`src/rtl/mult_share_arbiter.sv`:
```
// mult_share_arbiter: round-robin share of one signed fixed-point multiplier
// between NUM_REQ requesters, with registered multiplier input and output.
//
// Ports:
//   ADC_CLK   - clock, all logic on the rising edge
//   RESET     - synchronous active-high reset
//   ENABLE    - 1 = new grants allowed, 0 = drain in-flight ops only
//   REQ_VALID - per-requester operand valid
//   REQ_READY - per-requester grant (one-hot or zero)
//   REQ_A/B   - flattened operands, requester i at [i*DATA_WIDTH +: DATA_WIDTH]
//   RES_VALID - one-hot result strobe, one cycle
//   RES_ID    - requester index owning RES_DATA
//   RES_DATA  - registered product (A*B) >>> DEC_FORMAT
//   BUSY      - a stage-1 or stage-2 slot holds a valid op
//   OP_COUNT  - completed-operation counter, wraps at 2^32
module mult_share_arbiter #(
    parameter int NUM_REQ    = 4,
    parameter int DATA_WIDTH = 32,
    parameter int OUT_WIDTH  = 14,
    parameter int INT_WIDTH  = 16,
    parameter int BIT_SHIFT  = 0,
    parameter int INT_FORMAT = 2,
    parameter int DEC_FORMAT = 16,
    parameter int ID_WIDTH   = $clog2(NUM_REQ)
) (
    input  logic                            ADC_CLK,
    input  logic                            RESET,
    input  logic                            ENABLE,
    input  logic [NUM_REQ-1:0]              REQ_VALID,
    output logic [NUM_REQ-1:0]              REQ_READY,
    input  logic [NUM_REQ*DATA_WIDTH-1:0]   REQ_A,
    input  logic [NUM_REQ*DATA_WIDTH-1:0]   REQ_B,
    output logic [NUM_REQ-1:0]              RES_VALID,
    output logic [ID_WIDTH-1:0]             RES_ID,
    output logic [DATA_WIDTH-1:0]           RES_DATA,
    output logic                            BUSY,
    output logic [31:0]                     OP_COUNT
);

    // Elaboration-time sanity on the configuration.
    if (NUM_REQ < 2 || OUT_WIDTH < 1 || INT_WIDTH < 1 ||
        BIT_SHIFT < 0 || INT_FORMAT < 0 || DEC_FORMAT < 0 ||
        DEC_FORMAT >= 2 * DATA_WIDTH) begin : g_bad_cfg
        $error("mult_share_arbiter: illegal parameter set");
    end

    logic [ID_WIDTH-1:0]          rr_ptr;
    logic [ID_WIDTH-1:0]          grant_id;
    logic                         grant_any;

    logic                         v1;
    logic                         v2;
    logic [ID_WIDTH-1:0]          id1;
    logic [DATA_WIDTH-1:0]        a1;
    logic [DATA_WIDTH-1:0]        b1;

    logic signed [2*DATA_WIDTH-1:0] prod_full;
    logic signed [2*DATA_WIDTH-1:0] prod_shift;
    logic [DATA_WIDTH-1:0]          mult_p;
    logic                           unused_hi;

    // Scan from the RR pointer upward; first valid requester wins.
    // Only registered state, ENABLE, RESET and REQ_VALID feed this.
    always_comb begin
        int idx;
        idx       = 0;
        grant_any = 1'b0;
        grant_id  = '0;
        REQ_READY = '0;
        if (ENABLE && !RESET) begin
            for (int k = 0; k < NUM_REQ; k++) begin
                idx = (int'(rr_ptr) + k) % NUM_REQ;
                if (!grant_any && REQ_VALID[idx]) begin
                    grant_any = 1'b1;
                    grant_id  = ID_WIDTH'(idx);
                end
            end
        end
        if (grant_any) begin
            REQ_READY[grant_id] = 1'b1;
        end
    end

    // Shared multiplier, fed from the stage-1 registers.
    assign prod_full  = $signed({{DATA_WIDTH{a1[DATA_WIDTH-1]}}, a1}) *
                        $signed({{DATA_WIDTH{b1[DATA_WIDTH-1]}}, b1});
    assign prod_shift = prod_full >>> DEC_FORMAT;
    assign mult_p     = prod_shift[DATA_WIDTH-1:0];
    // Product is truncated to DATA_WIDTH; upper half is discarded.
    assign unused_hi  = ^prod_shift[2*DATA_WIDTH-1:DATA_WIDTH];

    always_ff @(posedge ADC_CLK) begin
        if (RESET) begin
            rr_ptr    <= '0;
            v1        <= 1'b0;
            v2        <= 1'b0;
            id1       <= '0;
            a1        <= '0;
            b1        <= '0;
            RES_VALID <= '0;
            RES_ID    <= '0;
            RES_DATA  <= '0;
            OP_COUNT  <= '0;
        end else begin
            v1 <= grant_any;
            if (grant_any) begin
                a1  <= REQ_A[grant_id*DATA_WIDTH +: DATA_WIDTH];
                b1  <= REQ_B[grant_id*DATA_WIDTH +: DATA_WIDTH];
                id1 <= grant_id;
                if (grant_id == ID_WIDTH'(NUM_REQ - 1)) begin
                    rr_ptr <= '0;
                end else begin
                    rr_ptr <= grant_id + 1'b1;
                end
            end
            v2        <= v1;
            RES_VALID <= '0;
            // Result regs hold their last value between strobes.
            if (v1) begin
                RES_VALID[id1] <= 1'b1;
                RES_ID         <= id1;
                RES_DATA       <= mult_p;
                OP_COUNT       <= OP_COUNT + 32'd1;
            end
        end
    end

    assign BUSY = v1 | v2;

endmodule

```
`config.mk`:
```
export PLATFORM = asap7
export DESIGN_NAME = mult_share_arbiter
export DESIGN_NICKNAME = d
export VERILOG_FILES = /design/src/rtl/mult_share_arbiter.sv
export SDC_FILE = /design/constraint.sdc
export NUM_CORES = 2
export LEC_CHECK = 0
export BUFFER_PORTS_ARGS = -buffer_cell BUFx2_ASAP7_75t_R
export CORE_MARGIN = 3
export CORE_UTILIZATION = 50
export CORNER = BC
export DETAILED_ROUTE_END_ITERATION = 8
export PLACE_DENSITY = 0.77
export SYNTH_ARGS = -nofsm -noshare
export SYNTH_HDL_FRONTEND = slang
export SYNTH_SLANG_ARGS = --single-unit
```
`constraint.sdc`:
```
# times in ps, capacitances in fF
create_clock -name ADC_CLK -period 2270 [get_ports ADC_CLK]
set_input_delay 113.5 -clock ADC_CLK [delete_from_list [all_inputs] [get_ports ADC_CLK]]
set_output_delay 113.5 -clock ADC_CLK [all_outputs]
set_load 2 [all_outputs]
```
`asap7_excerpts/config.mk`:
```
# From asap7/config.mk (excerpt)
# A value set with ?= is a default, which the design's own settings replace.
export DONT_USE_CELLS          = *x1p*_ASAP7* *xp*_ASAP7*
export DONT_USE_CELLS          += SDF* ICG*
export IO_PLACER_H             ?= M4
export IO_PLACER_V             ?= M5
export MIN_ROUTING_LAYER       ?= M2
export MIN_CLK_ROUTING_LAYER   ?= M4
export MAX_ROUTING_LAYER       ?= M7
```
`asap7_excerpts/tech.lef`:
```
# From asap7/lef/asap7_tech_1x_201209.lef (excerpt)
LAYER M1
  TYPE ROUTING ;
  DIRECTION VERTICAL ;
  PITCH 0.036 ;
  WIDTH 0.018 ;
END M1
LAYER M2
  TYPE ROUTING ;
  DIRECTION HORIZONTAL ;
  WIDTH 0.018 ;
  PITCH 0.045 0.036 ;
END M2
LAYER M3
  TYPE ROUTING ;
  DIRECTION VERTICAL ;
  PITCH 0.036 ;
  WIDTH 0.018 ;
END M3
LAYER M4
  TYPE ROUTING ;
  DIRECTION HORIZONTAL ;
  PITCH 0.048 ;
  WIDTH 0.024 ;
END M4
LAYER M5
  TYPE ROUTING ;
  DIRECTION VERTICAL ;
  PITCH 0.048 ;
  WIDTH 0.024 ;
END M5
LAYER M6
  TYPE ROUTING ;
  DIRECTION HORIZONTAL ;
  PITCH 0.064 ;
  WIDTH 0.032 ;
END M6
LAYER M7
  TYPE ROUTING ;
  DIRECTION VERTICAL ;
  PITCH 0.064 ;
  WIDTH 0.032 ;
  TYPE ROUTING ;
  DIRECTION VERTICAL ;
END M7
# From asap7/lef/asap7sc7p5t_28_R_1x_220121a.lef (excerpt)
SITE asap7sc7p5t
  CLASS CORE ;
  SIZE 0.054 BY 0.270 ;
END asap7sc7p5t
```
`asap7_excerpts/setRC.tcl`:
```
# From asap7/setRC.tcl (excerpt)
# kohm/um and fF/um, for estimates until the routed wires are extracted.
set_layer_rc -layer M2 -resistance 4.62311E-02 -capacitance 1.84542E-01
set_layer_rc -layer M3 -resistance 3.63251E-02 -capacitance 1.53955E-01
set_layer_rc -layer M4 -resistance 2.03083E-02 -capacitance 1.89434E-01
set_layer_rc -layer M5 -resistance 1.93005E-02 -capacitance 1.71593E-01
set_layer_rc -layer M6 -resistance 1.18619E-02 -capacitance 1.76146E-01
set_layer_rc -layer M7 -resistance 1.25311E-02 -capacitance 1.47030E-01
set_wire_rc -signal -resistance 3.23151E-02 -capacitance 1.73323E-01
set_wire_rc -clock -resistance 5.13971E-02 -capacitance 1.44549E-01
```
`asap7_excerpts/cells.lib`:
```
/* Excerpt of the cell library that the flow read, with its values unchanged. It holds, for a
   selection of cell families, the type with the most total area after synthesis. Some cells of the
   worst setup path after layout are included. Some of that path's arcs have their delay table, in
   full. The other tables are samples, cut to their first index points. Units and nominal
   conditions, the same in each file, are given once. Everything else is left out. */
/* asap7/lib/NLDM/asap7sc7p5t_INVBUF_RVT_FF_nldm_220122.lib.gz */
library (asap7sc7p5t_INVBUF_RVT_FF_nldm_211120) {
  delay_model : table_lookup;
  capacitive_load_unit (1,ff);
  leakage_power_unit : "1pW";
  time_unit : "1ps";
  voltage_unit : "1V";
  nom_temperature : 0;
  nom_voltage : 0.77;
  operating_conditions (PVT_0P77V_0C) {
    process : 1;
    temperature : 0;
    voltage : 0.77;
  }
  lu_table_template (delay_template_7x7_x1) {
    variable_1 : input_net_transition;
    variable_2 : total_output_net_capacitance;
  }
  cell (INVx1_ASAP7_75t_R) {
    area : 0.04374;
    leakage_power () {
      value : 32.6162;
    }
    pin (Y) {
      direction : output;
      function : "!A";
      timing () {
        related_pin : "A";
        timing_sense : negative_unate;
        timing_type : combinational;
        cell_fall (delay_template_7x7_x1) {
          index_1 ("5, 10, 20, 40, 80, 160, 320");
          index_2 ("0.72, 1.44, 2.88, 5.76, 11.52, 23.04, 46.08");
          values ( \
            "4.69356, 6.37879, 9.72935, 16.3992, 29.7051, 56.2699, 109.458", \
            "5.91043, 7.93671, 11.3697, 17.9746, 31.2557, 57.8164, 110.967", \
            "7.4414, 10.1602, 14.3589, 21.2492, 34.4354, 61.0358, 114.182", \
            "9.35102, 13.0167, 18.6943, 27.2499, 40.9069, 67.4718, 120.526", \
            "11.6061, 16.525, 24.021, 35.6269, 53.035, 80.1167, 133.667", \
            "14.0438, 20.6049, 30.6629, 45.8437, 69.4384, 104.651, 159.314", \
            "15.9662, 24.7547, 38.2493, 58.9832, 90.5531, 137.12, 207.424" \
          );
        }
      }
    }
    pin (A) {
      direction : input;
      capacitance : 0.683716;
      rise_capacitance : 0.683678;
      fall_capacitance : 0.683716;
    }
  }
}
/* asap7/lib/NLDM/asap7sc7p5t_SIMPLE_RVT_FF_nldm_211120.lib.gz */
library (asap7sc7p5t_SIMPLE_RVT_FF_nldm_250407) {
  lu_table_template (delay_template_7x7) {
    variable_1 : input_net_transition;
    variable_2 : total_output_net_capacitance;
  }
  power_lut_template (power_template_7x7) {
    variable_1 : input_transition_time;
    variable_2 : total_output_net_capacitance;
  }
  cell (FAx1_ASAP7_75t_R) {
    area : 0.20412;
    cell_leakage_power : 145.43;
    leakage_power () {
      value : 145.43;
    }
    pin (CON) {
      direction : output;
      function : "(!A * !B) + (!A * !CI) + (!B * !CI)";
      internal_power () {
        related_pin : "CI";
        rise_power (power_template_7x7) {
          index_1 ("5, 10");
          index_2 ("0.72, 1.44");
          values ( \
            "0.563796, 0.567679", \
            "0.555499, 0.561588" \
          );
        }
      }
    }
    pin (SN) {
      direction : output;
      function : "(A * B * !CI) + (A * !B * CI) + (!A * B * CI) + (!A * !B * !CI)";
    }
    pin (A) {
      direction : input;
      capacitance : 2.04328;
      rise_capacitance : 2.04328;
      fall_capacitance : 2.0414;
    }
    pin (B) {
      direction : input;
      capacitance : 2.24198;
      rise_capacitance : 2.23871;
      fall_capacitance : 2.24198;
    }
    pin (CI) {
      direction : input;
      capacitance : 1.65129;
      rise_capacitance : 1.64904;
      fall_capacitance : 1.65129;
    }
  }
  cell (NOR2x1_ASAP7_75t_R) {
    area : 0.08748;
    cell_leakage_power : 45.8729;
    leakage_power () {
      value : 45.8729;
    }
    pin (Y) {
      direction : output;
      function : "(!A * !B)";
    }
    pin (A) {
      direction : input;
      capacitance : 1.08944;
      rise_capacitance : 1.05275;
      fall_capacitance : 1.08944;
    }
    pin (B) {
      direction : input;
      capacitance : 1.10419;
      rise_capacitance : 1.10419;
      fall_capacitance : 1.10223;
    }
  }
  cell (XNOR2x2_ASAP7_75t_R) {
    area : 0.16038;
    cell_leakage_power : 154.365;
    leakage_power () {
      value : 154.365;
    }
    pin (Y) {
      direction : output;
      function : "(A * B) + (!A * !B)";
      timing () {
        related_pin : "A";
        timing_sense : non_unate;
        timing_type : combinational;
        cell_rise (delay_template_7x7) {
          index_1 ("5, 10, 20, 40, 80, 160, 320");
          index_2 ("1.44, 2.88, 5.76, 11.52, 23.04, 46.08, 92.16");
          values ( \
            "20.7353, 23.0027, 27.0735, 34.8093, 50.057, 80.4482, 141.163", \
            "21.8907, 24.1635, 28.2302, 35.9698, 51.2082, 81.6053, 142.325", \
            "23.9129, 26.1828, 30.26, 37.9975, 53.2424, 83.6396, 144.36", \
            "26.8231, 29.0927, 33.1683, 40.911, 56.1569, 86.5518, 147.274", \
            "31.0096, 33.2846, 37.3655, 45.1078, 60.3724, 90.7595, 151.457", \
            "37.1066, 39.3993, 43.4907, 51.2607, 66.5124, 96.9251, 157.647", \
            "45.9423, 48.2674, 52.3752, 60.1464, 75.4276, 105.762, 166.506" \
          );
        }
      }
    }
    pin (A) {
      direction : input;
      capacitance : 1.08224;
      rise_capacitance : 1.07583;
      fall_capacitance : 1.08224;
    }
    pin (B) {
      direction : input;
      capacitance : 1.01434;
      rise_capacitance : 1.01434;
      fall_capacitance : 0.918217;
    }
  }
}
/* asap7/lib/NLDM/asap7sc7p5t_SEQ_RVT_FF_nldm_220123.lib */
library (asap7sc7p5t_SEQ_RVT_FF_nldm_220123) {
  cell (DFFHQNx1_ASAP7_75t_R) {
    area : 0.2916;
    leakage_power () {
      value : 150.698;
    }
    pin (QN) {
      direction : output;
      function : "IQN";
    }
    pin (CLK) {
      direction : input;
      capacitance : 0.52201;
      rise_capacitance : 0.517449;
      fall_capacitance : 0.52201;
    }
    pin (D) {
      direction : input;
      capacitance : 0.62135;
      rise_capacitance : 0.62135;
      fall_capacitance : 0.619256;
    }
    ff (IQN,IQNN) {
      clocked_on : "CLK";
      next_state : "!D";
    }
  }
}
```
# Use of the excerpt's cells after synthesis
[synth_cells_by_type]
columns = ["cell_type", "count", "area_um2"]
rows = [
  ["FAx1", 809, 165.133],
  ["NOR2x1", 887, 77.595],
  ["INVx1", 1566, 68.497],
  ["DFFHQNx1", 140, 40.824],
  ["XNOR2x2", 174, 27.906],
  ["other types (36)", 1415, 143.832],
  ["total", 4991, 523.786],
]

# Worst setup path after layout, arc by arc
# With extracted wires. A load is pins plus wire; the timer also models wire resistance, so a delay can differ from the table's value at that load.
[layout_path_start]
path_kind = "register -> register"
launch_clk_at_ps = 66.1
[layout_path_arcs]
columns = ["cell_type", "arc", "edge_in_out", "input_wire_delay_ps", "in_slew_ps", "fanout", "load_cap_fF", "arc_delay_ps"]
rows = [
  ["DFFHQNx1", "CLK to QN", "rise to rise", 0.0, 11.0, 21, 24.21, 98.0],
  ["BUFx3", "A to Y", "rise to rise", 11.1, 161.7, 19, 23.85, 47.7],
  ["XNOR2x2", "A to Y", "rise to rise", 9.8, 63.5, 2, 1.80, 29.8],
  ["XNOR2x2", "B to Y", "rise to fall", 0.1, 13.8, 1, 0.68, 25.1],
  ["OR2x2", "B to Y", "fall to fall", 0.1, 9.2, 2, 2.77, 19.6],
  ["FAx1", "CI to SN", "fall to fall", 0.2, 14.9, 7, 9.24, 132.0],
  ["XOR2x2", "B to Y", "fall to rise", 1.4, 183.2, 4, 4.33, 55.6],
  ["XNOR2x2", "B to Y", "rise to fall", 0.4, 20.4, 1, 2.21, 29.0],
  ["FAx1", "A to CON", "fall to rise", 0.2, 11.2, 1, 0.77, 15.9],
  ["FAx1", "CON to SN", "rise to fall", 0.0, 40.2, 1, 0.80, 14.3],
  ["INVx1", "A to Y", "fall to rise", 0.1, 32.0, 1, 2.12, 16.3],
  ["FAx1", "A to SN", "rise to fall", 0.1, 20.7, 1, 0.82, 31.9],
  ["(+5 left out)", "-", "-", "-", "-", "-", "-", "-"],
  ["FAx1", "A to SN", "rise to fall", 0.1, 17.7, 4, 4.56, 77.3],
  ["OR2x2", "B to Y", "fall to fall", 0.2, 98.1, 1, 1.16, 33.2],
  ["MAJx2", "C to Y", "fall to fall", 0.1, 10.0, 2, 2.86, 23.2],
  ["MAJx2", "C to Y", "fall to fall", 0.1, 14.2, 1, 0.73, 20.6],
  ["INVx1", "A to Y", "fall to rise", 0.1, 9.1, 1, 1.20, 7.7],
  ["MAJx2", "C to Y", "rise to rise", 0.1, 9.9, 2, 2.10, 19.3],
  ["INVx1", "A to Y", "rise to fall", 0.1, 11.2, 1, 0.73, 6.1],
  ["AND2x2", "B to Y", "fall to fall", 0.1, 6.7, 1, 0.82, 13.5],
  ["INVx1", "A to Y", "fall to rise", 0.1, 5.7, 1, 1.25, 6.8],
  ["OAI22x1", "B1 to Y", "rise to fall", 0.1, 9.5, 1, 1.02, 9.0],
  ["XNOR2x2", "B to Y", "fall to fall", 0.1, 11.8, 1, 1.31, 19.7],
  ["OAI22x1", "B1 to Y", "fall to rise", 0.2, 8.2, 1, 0.69, 9.8],
]
[layout_path_end]
arrival_time_ps = 952.5
t_required_ps = 2319.2
path_slack_ps = 1366.7

==> results.md <==
- TritonCTS Buffers: 17
- Drt wl/cell: 2.29 µm
- Final setup vio count: 0
- Final Hold Viols: 0
- Vias in the first global route: 35758
- Post-route setup TNS: 0 ps
- CTS Sinks: 140
- DR DRC count: 0
- Worst-Margin Slew: 235 ps
- Htree depth: 4
- Die width: 38.4 µm
- Skew final: 12.3 ps
- Primary FF master, synth: DFFHQNx1
- GP Congestion: 0.645
- Hold-fix buffers at CTS: 0
- Yosys warnings: 1
- Synth async-reset ratio: 0%
- Clock buffer depth: 2
- Critical path startpoint category: flop
- Fillers: 5246
- Most frequent cells after synthesis: 1566 x INVx1, 887 x NOR2x1, 809 x FAx1
- Fin crit share: 39.8%
- Root buf cell: BUFx8
- Clock slew at reported path FFs: 11 ps
- Hpwl dp: 10.3 mm
- Rows: 118
- Share of layout cells above drive strength 1: 25.0%
- Final Net Count: 6185
- I/O pin count: 338
- Multi-input logic area: 393 µm²
- Kind of critical path: flop to flop
- Largest area contributor in the netlist: FAx1
- Top-count cell post-synth: INVx1
- Die area: 1470 µm²
- P&R area growth vs syn: 4.95%
- Total Routing Usage GR: 10.3%
- Post-synthesis average cell area: 0.105 µm²
- PortBufs: 337
- Arrival time worst endpoint: 953 ps
- Crit Path Max Fanout: 21
- Max transition margin: 26.4%
- Worst EP required: 2319 ps
- CTS tree: done
- Tmin final: 903 ps
- Total global routing overflow: 0
- Latest clock arrival within the worst-skew pair: 68 ps
- Post-CTS setup buffers: 0
- Largest net degree at the start of global routing: 68
- DR vias/cell: 6.84
- Die H: 38.4 µm
- Antenna-violating nets left: 0
- Initial core utilization: 50.9%
- Final count of pins violating max slew: 0
- Netlist cell types: 41
- Total number of vias: 37067
- CP Capture Type: flop
- Run status: finished, final reports clean
- First-pass GRT wire length: 19.5 mm
- Reg area: 40.8 µm²
- FMAX: 1110 MHz
- Top area cells in the synthesized netlist: FAx1 32%, NOR2x1 15%, INVx1 13%
- Sequential area share after synthesis: 7.79%
- Synth Cell Area: 524 µm²
- Syn nets: 6063
- Share of the synthesized area in the top cell type: 31.5%
- HP Class: flop to flop
- Post-Route WL: 12.4 mm
- Drt first-iter violations: 825
- CORE AREA: 1030 µm²
- Post-synthesis register bit count: 140
- RSZ-0062 raised after global routing: false
- # resized after CTS: 0
- Detailed Routing Iterations Pass 1: 4
- Cells after Synth: 4991
- Ant diodes: 0
- Max-cap violations: 0
[cell usage in the layout, fill, tap and decap left out, types with 4 or more instances in the layout]
cell      count
OR2x2       128
NOR3x1        4
AND4x1        6
OA211x2      30
AO222x2      64
AOI21x1      17
AO32x1        4
BUFx2       340
OAI21x1      83
FAx1        809
NAND2x1      74
OR3x1        69
BUFx16f      16
MAJx2        63
AND3x1       43
DFFHQNx1    140
OR4x1        14
BUFx24        5
AND2x2      146
XOR2x2      104
OR3x2         8
AO21x1      113
NOR2x1      887
OA21x2      117
AOI211x1      5
BUFx3        64
INVx1      1565
XNOR2x2     174
[path summary, 6_finish.rpt]
path | from | slack (ps) | cells after the start | end
hold / removal | RES_DATA[31]$_SDFFE_PP0P_ | 36 | 1 | RES_DATA[31]$_SDFFE_PP0P_
hold reg to reg | RES_DATA[31]$_SDFFE_PP0P_ | 36 | 1 | RES_DATA[31]$_SDFFE_PP0P_
setup reg to reg | b1[5]$_SDFFE_PP0P_ | 1367 | 27 | RES_DATA[31]$_SDFFE_PP0P_
setup / recovery | b1[5]$_SDFFE_PP0P_ | 1367 | 27 | RES_DATA[31]$_SDFFE_PP0P_
[metal layers]
| metal | GRT usage (%) | wire (µm) | part of all wire [%] |
|---|---|---|---|
| M7 | 0.0113 | 1 | 0.0081 |
| M6 | 0.0901 | 15 | 0.12 |
| M5 | 1.13 | 183 | 1.5 |
| M4 | 7.57 | 2960 | 24 |
| M3 | 19.0 | 5560 | 45 |
| M2 | 22.9 | 3690 | 30 |
[area by class of cell]
type | instances | share of cell area, %
inverter | 1566 | 12.5
tap | 296 | 1.57
timing repair buffer | 401 | 5.49
multi-input combinational | 2987 | 71.5
clock inverter | 6 | 0.149
clock buffer | 26 | 1.45
sequential | 140 | 7.43
[logic make-up (layout without fill, tap and decap cells)]
group | Yosys count | in the layout | synth area share, %
buf+inv | 1864 | 1999 | 17.2
simple gates | 1389 | 1389 | 23.4
fa+ha+maj | 872 | 872 | 33.1
compound gates | 447 | 447 | 9.90
xor+xnor | 279 | 279 | 8.55
flops | 140 | 140 | 7.79
[stage by stage]
| stage | hold slack [ps] | utilization, % | std cells | setup slack [ps] | cell area (µm²) |
|---|---|---|---|---|---|
| 4_1_cts | 36.2 | 53.4 | 5422 | 1374 | 550 |
| 5_1_grt | 37.2 | 53.4 | 5422 | 1347 | 550 |
| 3_5_place_dp | 36.0 | 52.6 | 5390 | 1383 | 541 |
| 3_3_place_gp | 35.6 | 52.6 | 5390 | 1394 | 541 |
| 6_report | 36.1 | 53.4 | 5422 | 1367 | 550 |
| 2_1_floorplan | 34.4 | - | 4991 | 1511 | 524 |
[worst max-delay path, cell delays in order, from the launching register on]
cell and delay [ps]:
DFFHQNx1 98, BUFx3 48, XNOR2x2 30, XNOR2x2 25
OR2x2 20, FAx1 132, XOR2x2 56, XNOR2x2 29
FAx1 30, INVx1 16, FAx1 32, INVx1 13
FAx1 29, INVx1 14, FAx1 30, INVx1 14
FAx1 77, OR2x2 33, MAJx2 23, MAJx2 21
INVx1 8, MAJx2 19, INVx1 6, AND2x2 14
INVx1 7, OAI22x1 9, XNOR2x2 20, OAI22x1 10
[registers in the layout, summed over array words and instances (netlist names)]
signal and cells:
OP_COUNT 32, RES_DATA 32, RES_ID 2, RES_VALID 4
a1 32, b1 32, id1 2, rr_ptr 2
v1 1, v2 1
Power is left out: the tool's default activity adds up to more than one toggle a clock period on the data nets, which glitch-free logic cannot reach.
